===== src/rtl/id_ex_stage.sv =====
// id_ex_stage: ID/EX pipeline register with ALU opcode decode, EX-stage forwarding,
// stall hold and flush bubble.
module id_ex_stage #(
    parameter int W = 32
) (
    input  logic         clk,
    input  logic         rst_n,
    input  logic         stall,
    input  logic         flush,
    input  logic         valid_in,
    input  logic [1:0]   alu_op_in,
    input  logic [5:0]   funct_in,
    input  logic [W-1:0] rs_data_in,
    input  logic [W-1:0] rt_data_in,
    input  logic [W-1:0] imm_in,
    input  logic [4:0]   rs_in,
    input  logic [4:0]   rt_in,
    input  logic [4:0]   rd_in,
    input  logic         alu_src_in,
    input  logic         reg_dst_in,
    input  logic         reg_write_in,
    input  logic         mem_read_in,
    input  logic         mem_write_in,
    input  logic         mem_to_reg_in,
    input  logic         exmem_reg_write,
    input  logic [4:0]   exmem_rd,
    input  logic [W-1:0] exmem_result,
    input  logic         memwb_reg_write,
    input  logic [4:0]   memwb_rd,
    input  logic [W-1:0] memwb_result,
    output logic [4:0]   alu_op,
    output logic [W-1:0] alu_a,
    output logic [W-1:0] alu_b,
    output logic [W-1:0] store_data,
    output logic [4:0]   dest,
    output logic         valid_out,
    output logic         reg_write_out,
    output logic         mem_read_out,
    output logic         mem_write_out,
    output logic         mem_to_reg_out,
    output logic         illegal
);
    logic [W-1:0] rs_data_q, rt_data_q, imm_q, fwd_rs, fwd_rt;
    logic [4:0]   rs_q, rt_q, r_op, dec_op;
    logic         alu_src_q, r_bad, dec_bad, kill;

    always_comb begin
        r_op = funct_in == 6'b100000 ? 5'b00001 :
               funct_in == 6'b100010 ? 5'b00010 :
               funct_in == 6'b100100 ? 5'b00100 :
               funct_in == 6'b100101 ? 5'b10000 :
               funct_in == 6'b101010 ? 5'b01000 : 5'b00001;
        r_bad = !(funct_in inside {6'b100000, 6'b100010, 6'b100100, 6'b100101, 6'b101010});
        dec_op = alu_op_in == 2'b00 ? 5'b00001 :
                 alu_op_in == 2'b01 ? 5'b00010 :
                 alu_op_in == 2'b11 ? 5'b01000 : r_op;
        dec_bad = valid_in && alu_op_in == 2'b10 && r_bad;
        kill = !valid_in || dec_bad;
    end

    // EX/MEM has the newer result, so it is checked first; register 0 never forwards
    assign fwd_rs = (exmem_reg_write && exmem_rd != 5'd0 && exmem_rd == rs_q) ? exmem_result :
                    (memwb_reg_write && memwb_rd != 5'd0 && memwb_rd == rs_q) ? memwb_result : rs_data_q;
    assign fwd_rt = (exmem_reg_write && exmem_rd != 5'd0 && exmem_rd == rt_q) ? exmem_result :
                    (memwb_reg_write && memwb_rd != 5'd0 && memwb_rd == rt_q) ? memwb_result : rt_data_q;

    assign alu_a      = fwd_rs;
    assign store_data = fwd_rt;
    assign alu_b      = alu_src_q ? imm_q : fwd_rt;

    always_ff @(posedge clk) begin
        if (!rst_n || flush) begin
            alu_op         <= 5'b00001;
            rs_data_q      <= '0;
            rt_data_q      <= '0;
            imm_q          <= '0;
            rs_q           <= '0;
            rt_q           <= '0;
            dest           <= '0;
            alu_src_q      <= 1'b0;
            valid_out      <= 1'b0;
            reg_write_out  <= 1'b0;
            mem_read_out   <= 1'b0;
            mem_write_out  <= 1'b0;
            mem_to_reg_out <= 1'b0;
            illegal        <= 1'b0;
        end else if (!stall) begin
            alu_op         <= dec_op;
            rs_data_q      <= rs_data_in;
            rt_data_q      <= rt_data_in;
            imm_q          <= imm_in;
            rs_q           <= rs_in;
            rt_q           <= rt_in;
            dest           <= reg_dst_in ? rd_in : rt_in;
            alu_src_q      <= alu_src_in;
            valid_out      <= valid_in;
            reg_write_out  <= reg_write_in && !kill;
            mem_read_out   <= mem_read_in && !kill;
            mem_write_out  <= mem_write_in && !kill;
            mem_to_reg_out <= mem_to_reg_in && valid_in;
            illegal        <= dec_bad;
        end
    end
endmodule

===== config.mk =====
export PLATFORM = ihp-sg13g2
export DESIGN_NAME = id_ex_stage
export DESIGN_NICKNAME = d
export VERILOG_FILES = /design/src/rtl/id_ex_stage.sv
export SDC_FILE = /design/constraint.sdc
export NUM_CORES = 1
export LEC_CHECK = 0
export ABC_CLOCK_PERIOD_IN_PS = 2530
export BUFFER_PORTS_ARGS = -buffer_cell sg13g2_buf_2
export CAP_MARGIN = 20
export CORE_MARGIN = 35
export CORE_UTILIZATION = 55
export DETAILED_ROUTE_END_ITERATION = 6
export PLACE_DENSITY = 0.88
export SLEW_MARGIN = 20
export SYNTH_ARGS = -nofsm -noshare
export SYNTH_HDL_FRONTEND = slang
export SYNTH_SLANG_ARGS = --single-unit
export TNS_END_PERCENT = 1

===== constraint.sdc =====
create_clock -name clk -period 2.53 [get_ports clk]
set_clock_uncertainty 0.05 [all_clocks]
set_input_delay 0.1265 -clock clk [delete_from_list [all_inputs] [get_ports clk]]
set_output_delay 0.1265 -clock clk [all_outputs]
set_load 0.01 [all_outputs]

# Yosys cells after proc, flatten, opt, wreduce, memory -nomap -nowiden
# Index checks and enable logic that the tools add are counted.
word_totals:
  input_bits: 206
  output_inout_bits: 112
  regBits: 123
classes:
  n_reduce_logical: 22
  n_mux: 14
  eq_ne: 12
op_table:
  columns: ["cell", "count"]
  rows:
  - ["two-way mux 32 bit", 5]
  - ["two-way mux 5 bit", 8]
  - ["equality test 6 bit, second input constant", 5]
  - ["equality test 5 bit", 4]
  - ["nonzero test 5 bit", 3]
  - ["logical AND 1 bit", 12]
  - ["equality test 2 bit, second input constant", 2]
  - ["logical NOT 1 bit", 4]
  - ["two-way mux 4 bit", 1]
  - ["equality test 2 x 1 -> 1 bit, second input constant", 1]
  - ["logical NOT 2 bit", 1]
  - ["logical OR 1 bit", 2]

# Longest topological paths before layout
# Gate-level depths: netlist (run 1).
depth:
  word_depth: 9
  mapped_depth: 8
  mapped_depth_nobuf: 5

# Least setup slack after synthesis (run 1)
# No wires, ideal clock.
synth_path:
  path_type: "flip-flop to output port"
  start: "reg rs_q[3]"
  end: "out alu_a[10]"
  path_buffers: 2
  path_slack_ns: 1.202
  stages_incl_launch_ff: 8
  required_ns: 2.354
  arrival_time_ns: 1.151
  cell_sequence: "dfrbpq_1 -> xor2_1 -> nor4_1 -> nand4_1 -> buf_1 -> buf_1 -> mux2_1 -> mux2_1"
synth_between:
  elab_chain_len: 4
  word_cells_on_any_way: 6
  cone_classes: "eq/ne: 2; mux: 2; reduce/logical: 2"
synth_lines:
  columns: ["item", "line_no", "rtl"]
  rows:
  - ["start, declared", "44", "logic [4:0] rs_q, rt_q, r_op, dec_op;"]
  - ["start signal, assigned", "92", "rs_q <= rs_in;"]
  - ["equality test 5 bit", "63", "(memwb_reg_write && memwb_rd != 5'd0 && memwb_rd == rs_q) ? memwb_result : rs_data_q;"]
  - ["logical AND 1 bit", "63", null]
  - ["two-way mux 32 bit", "63", null]
  - ["two-way mux 32 bit (*)", "62", "assign fwd_rs = (exmem_reg_write && exmem_rd != 5'd0 && exmem_rd == rs_q) ? exmem_result :"]
  - ["end, declared", "32", "output logic [W-1:0] alu_a,"]
# Mark *: on every way between the ends. The rest lies on a longest branch, timed or not.

# Worst setup path in the final report (run 1)
layout_path:
  start: "reg rt_q[0]"
  end: "out alu_b[19]"
layout_between:
  elab_chain_len: 5
  word_cells_on_any_way: 7
  cone_classes: "eq/ne: 2; mux: 3; reduce/logical: 2"
layout_lines:
  columns: ["item", "line_no", "rtl"]
  rows:
  - ["start, declared", "44", null]
  - ["start signal, assigned", "93", "rt_q <= rt_in;"]
  - ["equality test 5 bit", "65", "(memwb_reg_write && memwb_rd != 5'd0 && memwb_rd == rt_q) ? memwb_result : rt_data_q;"]
  - ["logical AND 1 bit", "65", null]
  - ["two-way mux 32 bit", "65", null]
  - ["two-way mux 32 bit (*)", "64", "assign fwd_rt = (exmem_reg_write && exmem_rd != 5'd0 && exmem_rd == rt_q) ? exmem_result :"]
  - ["two-way mux 32 bit (*)", "69", "assign alu_b = alu_src_q ? imm_q : fwd_rt;"]
  - ["end, declared", "33", "output logic [W-1:0] alu_b,"]
# Marks and branches as above.

==> run summary, run 1 <==
Worst-Skew Late Latency: 0.36 ns
Standard-cell rows: 41
Static leakage power: 412.4 nW
Antenna diodes: 0
Internal Power: 4.907 mW
Clk pwr share: 43.8%
Ports: 318
Yosys reg bits: 123
Final GP Congestion: 0.6060
Number of max-cap violations: 0
Detailed Place HPWL: 40.89 mm
Critical Path RT: 2.35 ns
Final Core Density: 87.01%
Fin crit share: 92.89%
Slew @ Worst Pin: 0.6151 ns
Drt total wl: 56.93 mm
Root Buffer: buf_8
Power per cell area: 285.1 mW/mm2
Compound-Gate Fraction of Synth Area: 20.16%
Total gr overflow: 0
Syn avg cell area: 14.32 um2
Run status: complete, but fails checks
Die extent in y: 228.0 um
Post-synth cell types: 27
Critical Path End Type: primary output
Synth area leaders: dfrbpq_1 44%, nand2_1 14%, a21oi_1 12%
Die X: 228.0 um
Part of the power in registers: 44.9%
Initial antenna violation count: 0
CP top delay family: buffers and inverters
Initial core utilization: 56.11%
Post-route antenna net violation count: 0
RSZ-0062 raised after global routing: false
Simple-Gate Fraction of Synth Area: 17.14%
Yosys top cell by area: dfrbpq_1
Final worst slack: 0.1798 ns
Cells resized by post-CTS repair: 0
Post-synthesis mux area share: 9.513%
Mapped Cells: 959
Worst Path Buf+Inv: 5
Final Hold Fails: 0
Well-tap cell count: 0
Worst min path class: input port to register
Setup TNS: 0 ns
Register area share after synthesis: 43.88%
Area grow syn2layout: 55.07%
Final setup fails: 0
Crit Path Category: register to primary output
H-tree depth: 5
Crit-path max cell delay: 0.22 ns
Drt wl/cell: 35.34 um
Vias: 10190
First-pass GRT wire length: 80.00 mm
Main combinational cell family by area after synthesis: compound AO/OA/AOI/OAI gates
Core area: 0.02447 mm2
Synth Cell Area: 0.01373 mm2
Overall routing resource usage: 14.00%
Largest net degree at the start of global routing: 17
CTS tree: built
CTS max path bufs: 3
Switching pwr: 1.165 mW
Crit-path slowest cell: dfrbpq_1
CP arrival: 2.17 ns
Slew headroom: 75.47%
Tmin final: 2.350 ns
Vias in the first global route: 9700
Synthesis Warnings: 1
DRT iter0 DRCs: 987
Dpl ws: 0.3863 ns
Share of the synthesized area in the top cell type: 43.88%
Switching share of power: 19.18%
I/O Buffers: 317
CP cell instances: xor2_1 -> nor4_2 -> buf_2 -> buf_1 -> buf_1 -> buf_1 -> a21oi_1 -> a221oi_1 -> o21ai_1 -> buf_2
Critical path launch point type: register
Max Clk Rate: 425.5 MHz
Die area: 0.05199 mm2
Share of cells above drive strength 1: 23.46%
Vias/cell: 6.327
Clock Pin Slew Worst Setup and Hold Paths: 0.03 ns
Drt first pass iters: 5
Xor and xnor area share after synthesis: 1.903%
Total power: 6.072 mW
VDD IR max: 6.537 mV
CP max FO: 8
Sink Count: 123
Failing checks: fanout limit
Total Nets Final: 1814
DRC: 0
CTS buffer count: 49
Number of max-fanout violations in the final report: 1
Most common cell on crit path: buf_1
Comb pwr share: 11.3%
Final Max Slew Viols: 0
final cells by class:
cell class / count / area [um2]
Multi-Input combinational cell: 681 / 6690
Clock inverter: 5 / 27.22
Clock buffer: 49 / 1504
Timing Repair Buffer: 556 / 5753
Fill cell: 760 / 3179
Sequential cell: 123 / 6026
Tie cell: 123 / 892.7
Inverter: 74 / 402.8
path summary, 6_finish.rpt:
path	startpoint	endpoint	slack (ns)	cells after the start
min reg2reg	rt_data_q[14]	rt_data_q[14]	0.25	2
max	rt_q[0]	alu_b[19]	0.18	10
max reg2reg	rt_data_q[4]	rt_data_q[4]	1.58	3
min	rd_in[1]	dest[1]	0.02	4
routing by layer:
metal   routed length (um)  track usage [%]  vias up
Metal1                   -                -     4517
Metal4                6686            2.400       14
Metal5                 113                0        -
Metal3               22320            19.47      884
Metal2               27810            36.16     4777
sequential cells by signal, indices dropped and copies added, names as in the netlist, 5 cells and up:
register / count
rt_data_q: 32
rs_q: 5
rt_q: 5
dest: 5
alu_op: 5
imm_q: 32
rs_data_q: 32
kinds of logic (layout without fill, tap and decap cells):
kind of cell / count (synthesis) / in the layout
DFF: 123 / 123
other: 1 / 123
AOI/OAI and AO/OA: 282 / 282
buffers and inverters: 154 / 684
xor gates and xnor gates: 18 / 18
and+or+nand+nor: 309 / 309
muxes: 72 / 72
worst register-to-register path: stages, from the launching register on:
cell and delay [ns]:
dfrbpq_1 0.19, nand2_1 0.08, a21oi_1 0.10, dlygate4sd3_1 0.41
power by group through the flow:
stage	Clock, mW	Sequential (mW)	Combinational (mW)
finish	2.66	2.73	0.685
global route	2.76	2.73	0.731
CTS	2.63	2.73	0.646
detailed placement	0	2.74	0.514
global placement	0	2.74	0.501
floorplan	0	2.74	0.246
synthesized netlist by cell type:
master and count:
a21oi_1 175, xor2_1 11, and4_1 1, nand4_1 4
or2_1 2, buf_4 2, xnor2_1 7, nor3_1 3
nor4_2 2, nor2_1 11, nand3_1 2, dfrbpq_1 123
o21ai_1 59, nor4_1 6, buf_1 71, nand2_1 266
tiehi 1, nand2b_1 6, a22oi_1 12, and3_1 1
mux2_1 72, and2_1 3, buf_2 7, inv_1 74
nor2b_1 2, a221oi_1 32, a21o_1 4
layout by cell type, fill, tap and decap left out, types with 33 or more instances in the layout:
cell type,synthesis,final
a21oi_1,175,175
inv_1,74,79
nand2_1,266,266
tiehi,1,123
dlygate4sd3_1,0,124
mux2_1,72,72
buf_8,0,33
o21ai_1,59,59
buf_1,71,105
dfrbpq_1,123,123
buf_2,7,327
per-stage QoR:
step | hold WS, ns | area (um2) | instances
after floorplan | 0.1868 | 14620 | 1081
after global placement | 0.2371 | 17700 | 1428
after detailed placement | 0.2450 | 17700 | 1428
after CTS | 0.002807 | 21270 | 1608
after global routing | 0.01900 | 21300 | 1611
final | 0.02233 | 21300 | 1611
what timing repair did:
item | CTS | global route
hold buffers | 124 | 0
setup buffers | 2 | 3
setup endpoints to repair | 1 | 12
pin swaps | 1 | 1
hold endpoints to repair | 118 | 0
Note: power is estimated with default switching activity, not from simulation.
==> run 2: changes to the inputs <==
--- a/config.mk
+++ b/config.mk
@@ -5,13 +5,14 @@
 export SDC_FILE = /design/constraint.sdc
 export NUM_CORES = 1
 export LEC_CHECK = 0
-export ABC_CLOCK_PERIOD_IN_PS = 2530
+export ABC_CLOCK_PERIOD_IN_PS = 2700
 export BUFFER_PORTS_ARGS = -buffer_cell sg13g2_buf_2
 export CAP_MARGIN = 20
 export CORE_MARGIN = 35
-export CORE_UTILIZATION = 55
+export CORE_UTILIZATION = 52
 export DETAILED_ROUTE_END_ITERATION = 6
-export PLACE_DENSITY = 0.88
+export GPL_ROUTABILITY_DRIVEN = 0
+export PLACE_DENSITY = 0.83
 export SLEW_MARGIN = 20
 export SYNTH_ARGS = -nofsm -noshare
 export SYNTH_HDL_FRONTEND = slang
==> constraint.sdc (replaced) <==
create_clock -name clk -period 2.7 [get_ports clk]
set_clock_uncertainty 0.05 [all_clocks]
set_input_delay 0.135 -clock clk [delete_from_list [all_inputs] [get_ports clk]]
set_output_delay 0.135 -clock clk [all_outputs]
set_load 0.01 [all_outputs]
==> run summary, run 2 (synthesis gave the netlist of run 1 again) <==
Run status: complete, but fails checks
Part of the power in registers: 45.1%
Core area: 0.02576 mm2
Slew @ Worst Pin: 0.5461 ns
Switching pwr: 1.065 mW
Drt first pass iters: 5
Hold wc startpoint: rd_in[0]
DRT iter0 DRCs: 675
CP max FO: 8
Final worst slack: 0.2915 ns
Area of the multi-input gates: 0.006693 mm2
Internal Power: 4.596 mW
Critical Path RT: 2.52 ns
Detailed Place HPWL: 39.63 mm
Critical Path End Type: primary output
Clk pwr share: 43.9%
Die X: 232.5 um
CP arrival: 2.22 ns
Comb pwr share: 11.0%
Worst r2r dst: mem_to_reg_out
Share of cells above drive strength 1: 23.33%
# fillers: 937
RSZ-0062 raised after global routing: false
Initial antenna violation count: 0
Critical Path Sink: alu_b[10]
Failing checks: fanout limit
Fin crit share: 89.20%
CTS buffer count: 49
Dpl ws: 0.6444 ns
Final Core Density: 82.31%
Sink Count: 123
Flop2flop setup slack: 1.78 ns
DRC: 0
Drt wl/cell: 33.04 um
Root Buffer: buf_8
Area after DPL: 0.01764 mm2
Critical path launch point type: register
Static leakage power: 482.2 nW
H-tree depth: 5
Worst min path class: input port to register
Total gr overflow: 0
Overall routing resource usage: 12.50%
Reg area: 0.006026 mm2
First-pass GRT wire length: 75.70 mm
Antenna diodes: 0
Post-route cell area: 0.02120 mm2
VDD IR max: 4.751 mV
Power per cell area: 267.0 mW/mm2
Final Hold Fails: 0
Well-tap cell count: 0
Crit Path Category: register to primary output
FF-to-FF Start: mem_to_reg_out
Die area: 0.05406 mm2
Most common cell after layout, fill and taps aside: buf_2
Max Clk Rate: 415.2 MHz
Tmin final: 2.409 ns
Final Max Slew Viols: 0
Initial core utilization: 53.32%
Setup TNS: 0 ns
Final setup fails: 0
Worst-Skew Late Latency: 0.37 ns
Area grow syn2layout: 54.38%
Total Nets Final: 1802
Clock Pin Slew Worst Setup and Hold Paths: 0.02 ns
I/O Buffers: 317
CTS tree: built
Number of max-cap violations: 0
Slew headroom: 78.22%
Standard-cell rows: 42
Vias: 9610
Switching share of power: 18.82%
Biggest regs: imm_q x32, rs_data_q x32, rt_data_q x32
Number of max-fanout violations in the final report: 1
Post-route antenna net violation count: 0
CTS max path bufs: 3
Vias in the first global route: 9429
Drt total wl: 52.82 mm
Vias/cell: 6.010
Ports: 318
Largest net degree at the start of global routing: 17
Crit path from: rt_q[4]
Hold slack: 0.01964 ns
Setup Fix Bufs, Post-CTS: 0
Die extent in y: 232.5 um
Commonest cells after routing, fill and taps aside: 321 x buf_2, 265 x nand2_1, 175 x a21oi_1, 124 x dlygate4sd3_1
Worst R2R Path Depth: 3
==> run 2: cell count changes in the layout (fill, tap and decap cells not counted), sizes merged <==
| cell | change |
|---|---|
| buf | -12 |
==> run 2: what timing repair did <==
action | 4_1_cts | 5_1_grt
hold buffers | 124 | 0
resized for setup | 0 | 1
endpoints found under the setup margin | 0 | 5
hold endpoints to repair | 120 | 0
==> run 2: worst min-delay path by stage <==
stage,cells past startpoint,endpoint,slack (ns)
2_1_floorplan,2,alu_src_q,0.20
3_3_place_gp,2,rs_data_q[11],0.24
3_5_place_dp,2,rs_data_q[10],0.24
4_1_cts,4,dest[0],0.0008
5_1_grt,4,dest[0],0.008
6_report,4,dest[0],0.02
==> run 2: routing by layer <==
metal	GRT usage [%]	wire length, um	part of all wire (%)	vias up
Metal4	0.8931	4240	8.0	4
Metal2	32.13	26800	51	4516
Metal1	-	-	-	4500
Metal5	0	40	0.076	-
Metal3	18.45	21740	41	590
==> run 2: per-stage QoR <==
stage               std cells  total power [mW]
global route             1599             5.809
CTS                      1599             5.628
finish                   1599             5.661
global placement         1421             3.039
detailed placement       1421             3.051
floorplan                1081             2.796
==> run 2: area by class of cell <==
class,instances,share of cell area [%]
Sequential cell,123,28.42
Clock buffer,49,7.095
Clock inverter,5,0.1284
Multi-Input combinational cell,681,31.57
Inverter,74,1.900
Tie cell,123,4.211
Timing Repair Buffer,544,26.68
==> run 2: critical path, cell delays in order, from the launching register on <==
cell	delay, ns
dfrbpq_1	0.20
or2_1	0.13
a221oi_1	0.46
nand2_2	0.36
buf_2	0.19
buf_1	0.18
o21ai_1	0.13
o21ai_1	0.09
buf_2	0.11
==> run 2: power by group through the flow <==
stage          clock network, mW  registers, mW  logic [mW]
6_report                    2.48           2.56       0.621
5_1_grt                     2.58           2.56       0.671
4_1_cts                     2.48           2.55       0.596
3_5_place_dp                   0           2.57       0.479
3_3_place_gp                   0           2.57       0.469
2_1_floorplan                  0           2.57       0.230
==> run 3: changes to the inputs <==
--- a/config.mk
+++ b/config.mk
@@ -5,14 +5,15 @@
 export SDC_FILE = /design/constraint.sdc
 export NUM_CORES = 1
 export LEC_CHECK = 0
+export ABC_AREA = 1
 export ABC_CLOCK_PERIOD_IN_PS = 2700
-export BUFFER_PORTS_ARGS = -buffer_cell sg13g2_buf_2
 export CAP_MARGIN = 20
 export CORE_MARGIN = 35
-export CORE_UTILIZATION = 52
+export CORE_UTILIZATION = 55
 export DETAILED_ROUTE_END_ITERATION = 6
+export DONT_BUFFER_PORTS = 1
 export GPL_ROUTABILITY_DRIVEN = 0
-export PLACE_DENSITY = 0.83
+export PLACE_DENSITY = 0.73
 export SLEW_MARGIN = 20
 export SYNTH_ARGS = -nofsm -noshare
 export SYNTH_HDL_FRONTEND = slang
==> run summary, run 3 <==
Initial core utilization: 56.45%
Register area share after synthesis: 43.48%
Vias in the first global route: 8511
Flop2flop setup slack: 1.42 ns
Post-route antenna net violation count: 0
Most common cell after layout, fill and taps aside: dlygate4sd3_1
Metal4 WL post-DR: 3.143 mm
Final Hold Fails: 27
Biggest regs: imm_q x32, rs_data_q x32, rt_data_q x32
First-pass GRT wire length: 69.70 mm
WL Metal3: 22.49 mm
Largest net degree at the start of global routing: 225
Standard-cell rows: 41
Run status: complete, but fails checks
Tmin final: 2.125 ns
Root Buffer: buf_8
Vias/cell: 6.160
Critical Path Sink: alu_a[23]
CP arrival: 1.94 ns
Static leakage power: 474.4 nW
Critical Path RT: 2.52 ns
Crit path from: rs_q[2]
DRT iter0 DRCs: 909
I/O Buffers: 0
Vias: 8981
Post-synthesis mux area share: 0%
Core area: 0.02455 mm2
CTS tree: built
Worst R2R Path Depth: 4
Antenna diodes: 0
Main combinational cell family by area after synthesis: simple AND/OR/NAND/NOR gates
Xor and xnor area share after synthesis: 2.095%
Initial antenna violation count: 0
Sink Count: 123
Die extent in y: 228.7 um
Setup Fix Bufs, Post-CTS: 0
Total Nets Final: 1661
Mapped Cells: 1059
Yosys reg bits: 123
Number of max-fanout violations in the final report: 1
Yosys top cell by area: dfrbpq_1
CTS max path bufs: 3
Failing checks: hold timing, fanout limit
Drt total wl: 50.24 mm
Simple-Gate Fraction of Synth Area: 24.76%
Hold Buf Count CTS: 221
Commonest cells after routing, fill and taps aside: 222 x dlygate4sd3_1, 156 x inv_1, 142 x nand2_1, 123 x dfrbpq_1, 123 x tiehi
Share of cells above drive strength 1: 5.761%
Well-tap cell count: 0
Synth Cell Area: 0.01386 mm2
Post-synth cell types: 23
Slew headroom: 77.67%
Drt wl/cell: 34.46 um
Max Clk Rate: 470.6 MHz
Worst min path class: input port to register
Power per cell area: 284.1 mW/mm2
Worst-Skew Late Latency: 0.37 ns
Fin cells: 1458
Fin crit share: 78.70%
Clock Pin Slew Worst Setup and Hold Paths: 0.02 ns
Critical path launch point type: register
Top post-synthesis cells by count: 151 x inv_1, 142 x nand2_1, 123 x dfrbpq_1, 122 x a21oi_1, 120 x o21ai_1
Die X: 228.7 um
Syn avg cell area: 13.09 um2
H-tree depth: 5
FF-to-FF Start: alu_src_q
Detailed Place HPWL: 36.17 mm
Final setup fails: 0
CTS buffer count: 49
Placed cells: 1182
Setup TNS: 0 ns
Top_reg_cell synth: dfrbpq_1
Die area: 0.05232 mm2
CP max FO: 8
Ports: 318
Drt first pass iters: 5
Slew @ Worst Pin: 0.5599 ns
Share of the synthesized area in the top cell type: 43.48%
Synth area leaders: dfrbpq_1 43%, a21oi_1 8.0%, o21ai_1 7.9%
Crit Path Category: register to primary output
Overall routing resource usage: 12.20%
Critical Path End Type: primary output
Cells resized by post-CTS repair: 0
Dpl ws: 0.9836 ns
DRC: 0
Synthesis Warnings: 1
Area grow syn2layout: 42.71%
Number of max-cap violations: 0
Most frequent cell after synthesis: inv_1
Final worst slack: 0.5751 ns
Final Max Slew Viols: 0
VDD IR max: 7.596 mV
# fillers: 978
Metal2 WL: 24.52 mm
RSZ-0062 raised after global routing: false
Hold slack: -0.05045 ns
Total gr overflow: 0
Worst r2r dst: alu_src_q
Compound-Gate Fraction of Synth Area: 18.58%
==> run 3: cell types whose count changed after synthesis, sizes merged, moves of 6 or more <==
| cell | change |
|---|---|
| o21ai | +61 |
| xnor2 | +6 |
| a21oi | -53 |
| mux2 | -72 |
| nand2 | -93 |
| nor4 | -8 |
| nor2 | +33 |
| nand3 | +104 |
| a22oi | +23 |
| a221oi | -32 |
| and2 | +30 |
| inv | +79 |
| nor3 | +7 |
| nor2b | +33 |
==> run 3: critical path, cell delays in order, from the launching register on <==
cell,delay [ns]
dfrbpq_1,0.21
xnor2_1,0.11
nand2_1,0.07
nor3_1,0.12
nand2_1,0.30
buf_1,0.22
buf_1,0.18
nor2b_1,0.10
nor2_1,0.06
a22oi_1,0.19
==> run 3: how the worst min path moves through the flow <==
stage                               end  cells past startpoint  slack [ns]           start
after floorplan           rt_data_q[21]                      2        0.19  rt_data_in[21]
after global placement    rt_data_q[21]                      2        0.20  rt_data_in[21]
after detailed placement  rt_data_q[21]                      2        0.20  rt_data_in[21]
after CTS                 rs_data_q[19]                      1       0.005           stall
after global routing          alu_op[4]                      5        0.08     funct_in[5]
final                     rt_data_q[15]                      1       -0.05           stall
==> run 3: kinds of logic after synthesis <==
kind of cell,count (synthesis)
XOR/XNOR,20
buffers and inverters,230
AO/OA/AOI/OAI,277
other,1
flip-flops,123
AND/OR/NAND/NOR,408
==> run 3: routing by layer <==
layer,GRT usage [%],share of wire [%],up-vias
Metal1,-,-,4193
Metal2,30.69,49,4283
Metal3,19.11,45,485
Metal4,0.1990,6.3,20
Metal5,0,0.17,-
==> run 3: power by group <==
| part | switching [mW] | internal, mW |
|---|---|---|
| sequential | 0.0334 | 2.55 |
| combinational | 0.271 | 0.261 |
| clock | 0.741 | 1.76 |
==> run 3: area by class of cell <==
| cell class | count | area (um2) | share of cell area (%) |
|---|---|---|---|
| timing repair buffer | 300 | 4193 | 21.20 |
| multi-input combinational | 705 | 6298 | 31.84 |
| tie | 123 | 892.7 | 4.514 |
| inverter | 153 | 836.4 | 4.229 |
| clock buffer | 49 | 1504 | 7.606 |
| sequential | 123 | 6026 | 30.47 |
| clock inverter | 5 | 27.22 | 0.1376 |
==> run 3: metrics by stage <==
| step | total power, mW | instance area (um2) | util (%) |
|---|---|---|---|
| CTS | 5.582 | 19760 | 80.50 |
| global route | 5.757 | 19780 | 80.56 |
| finish | 5.619 | 19780 | 80.56 |
| detailed placement | 2.921 | 14620 | 59.56 |
| global placement | 2.914 | 14620 | 59.56 |
| floorplan | 2.852 | 14740 | - |
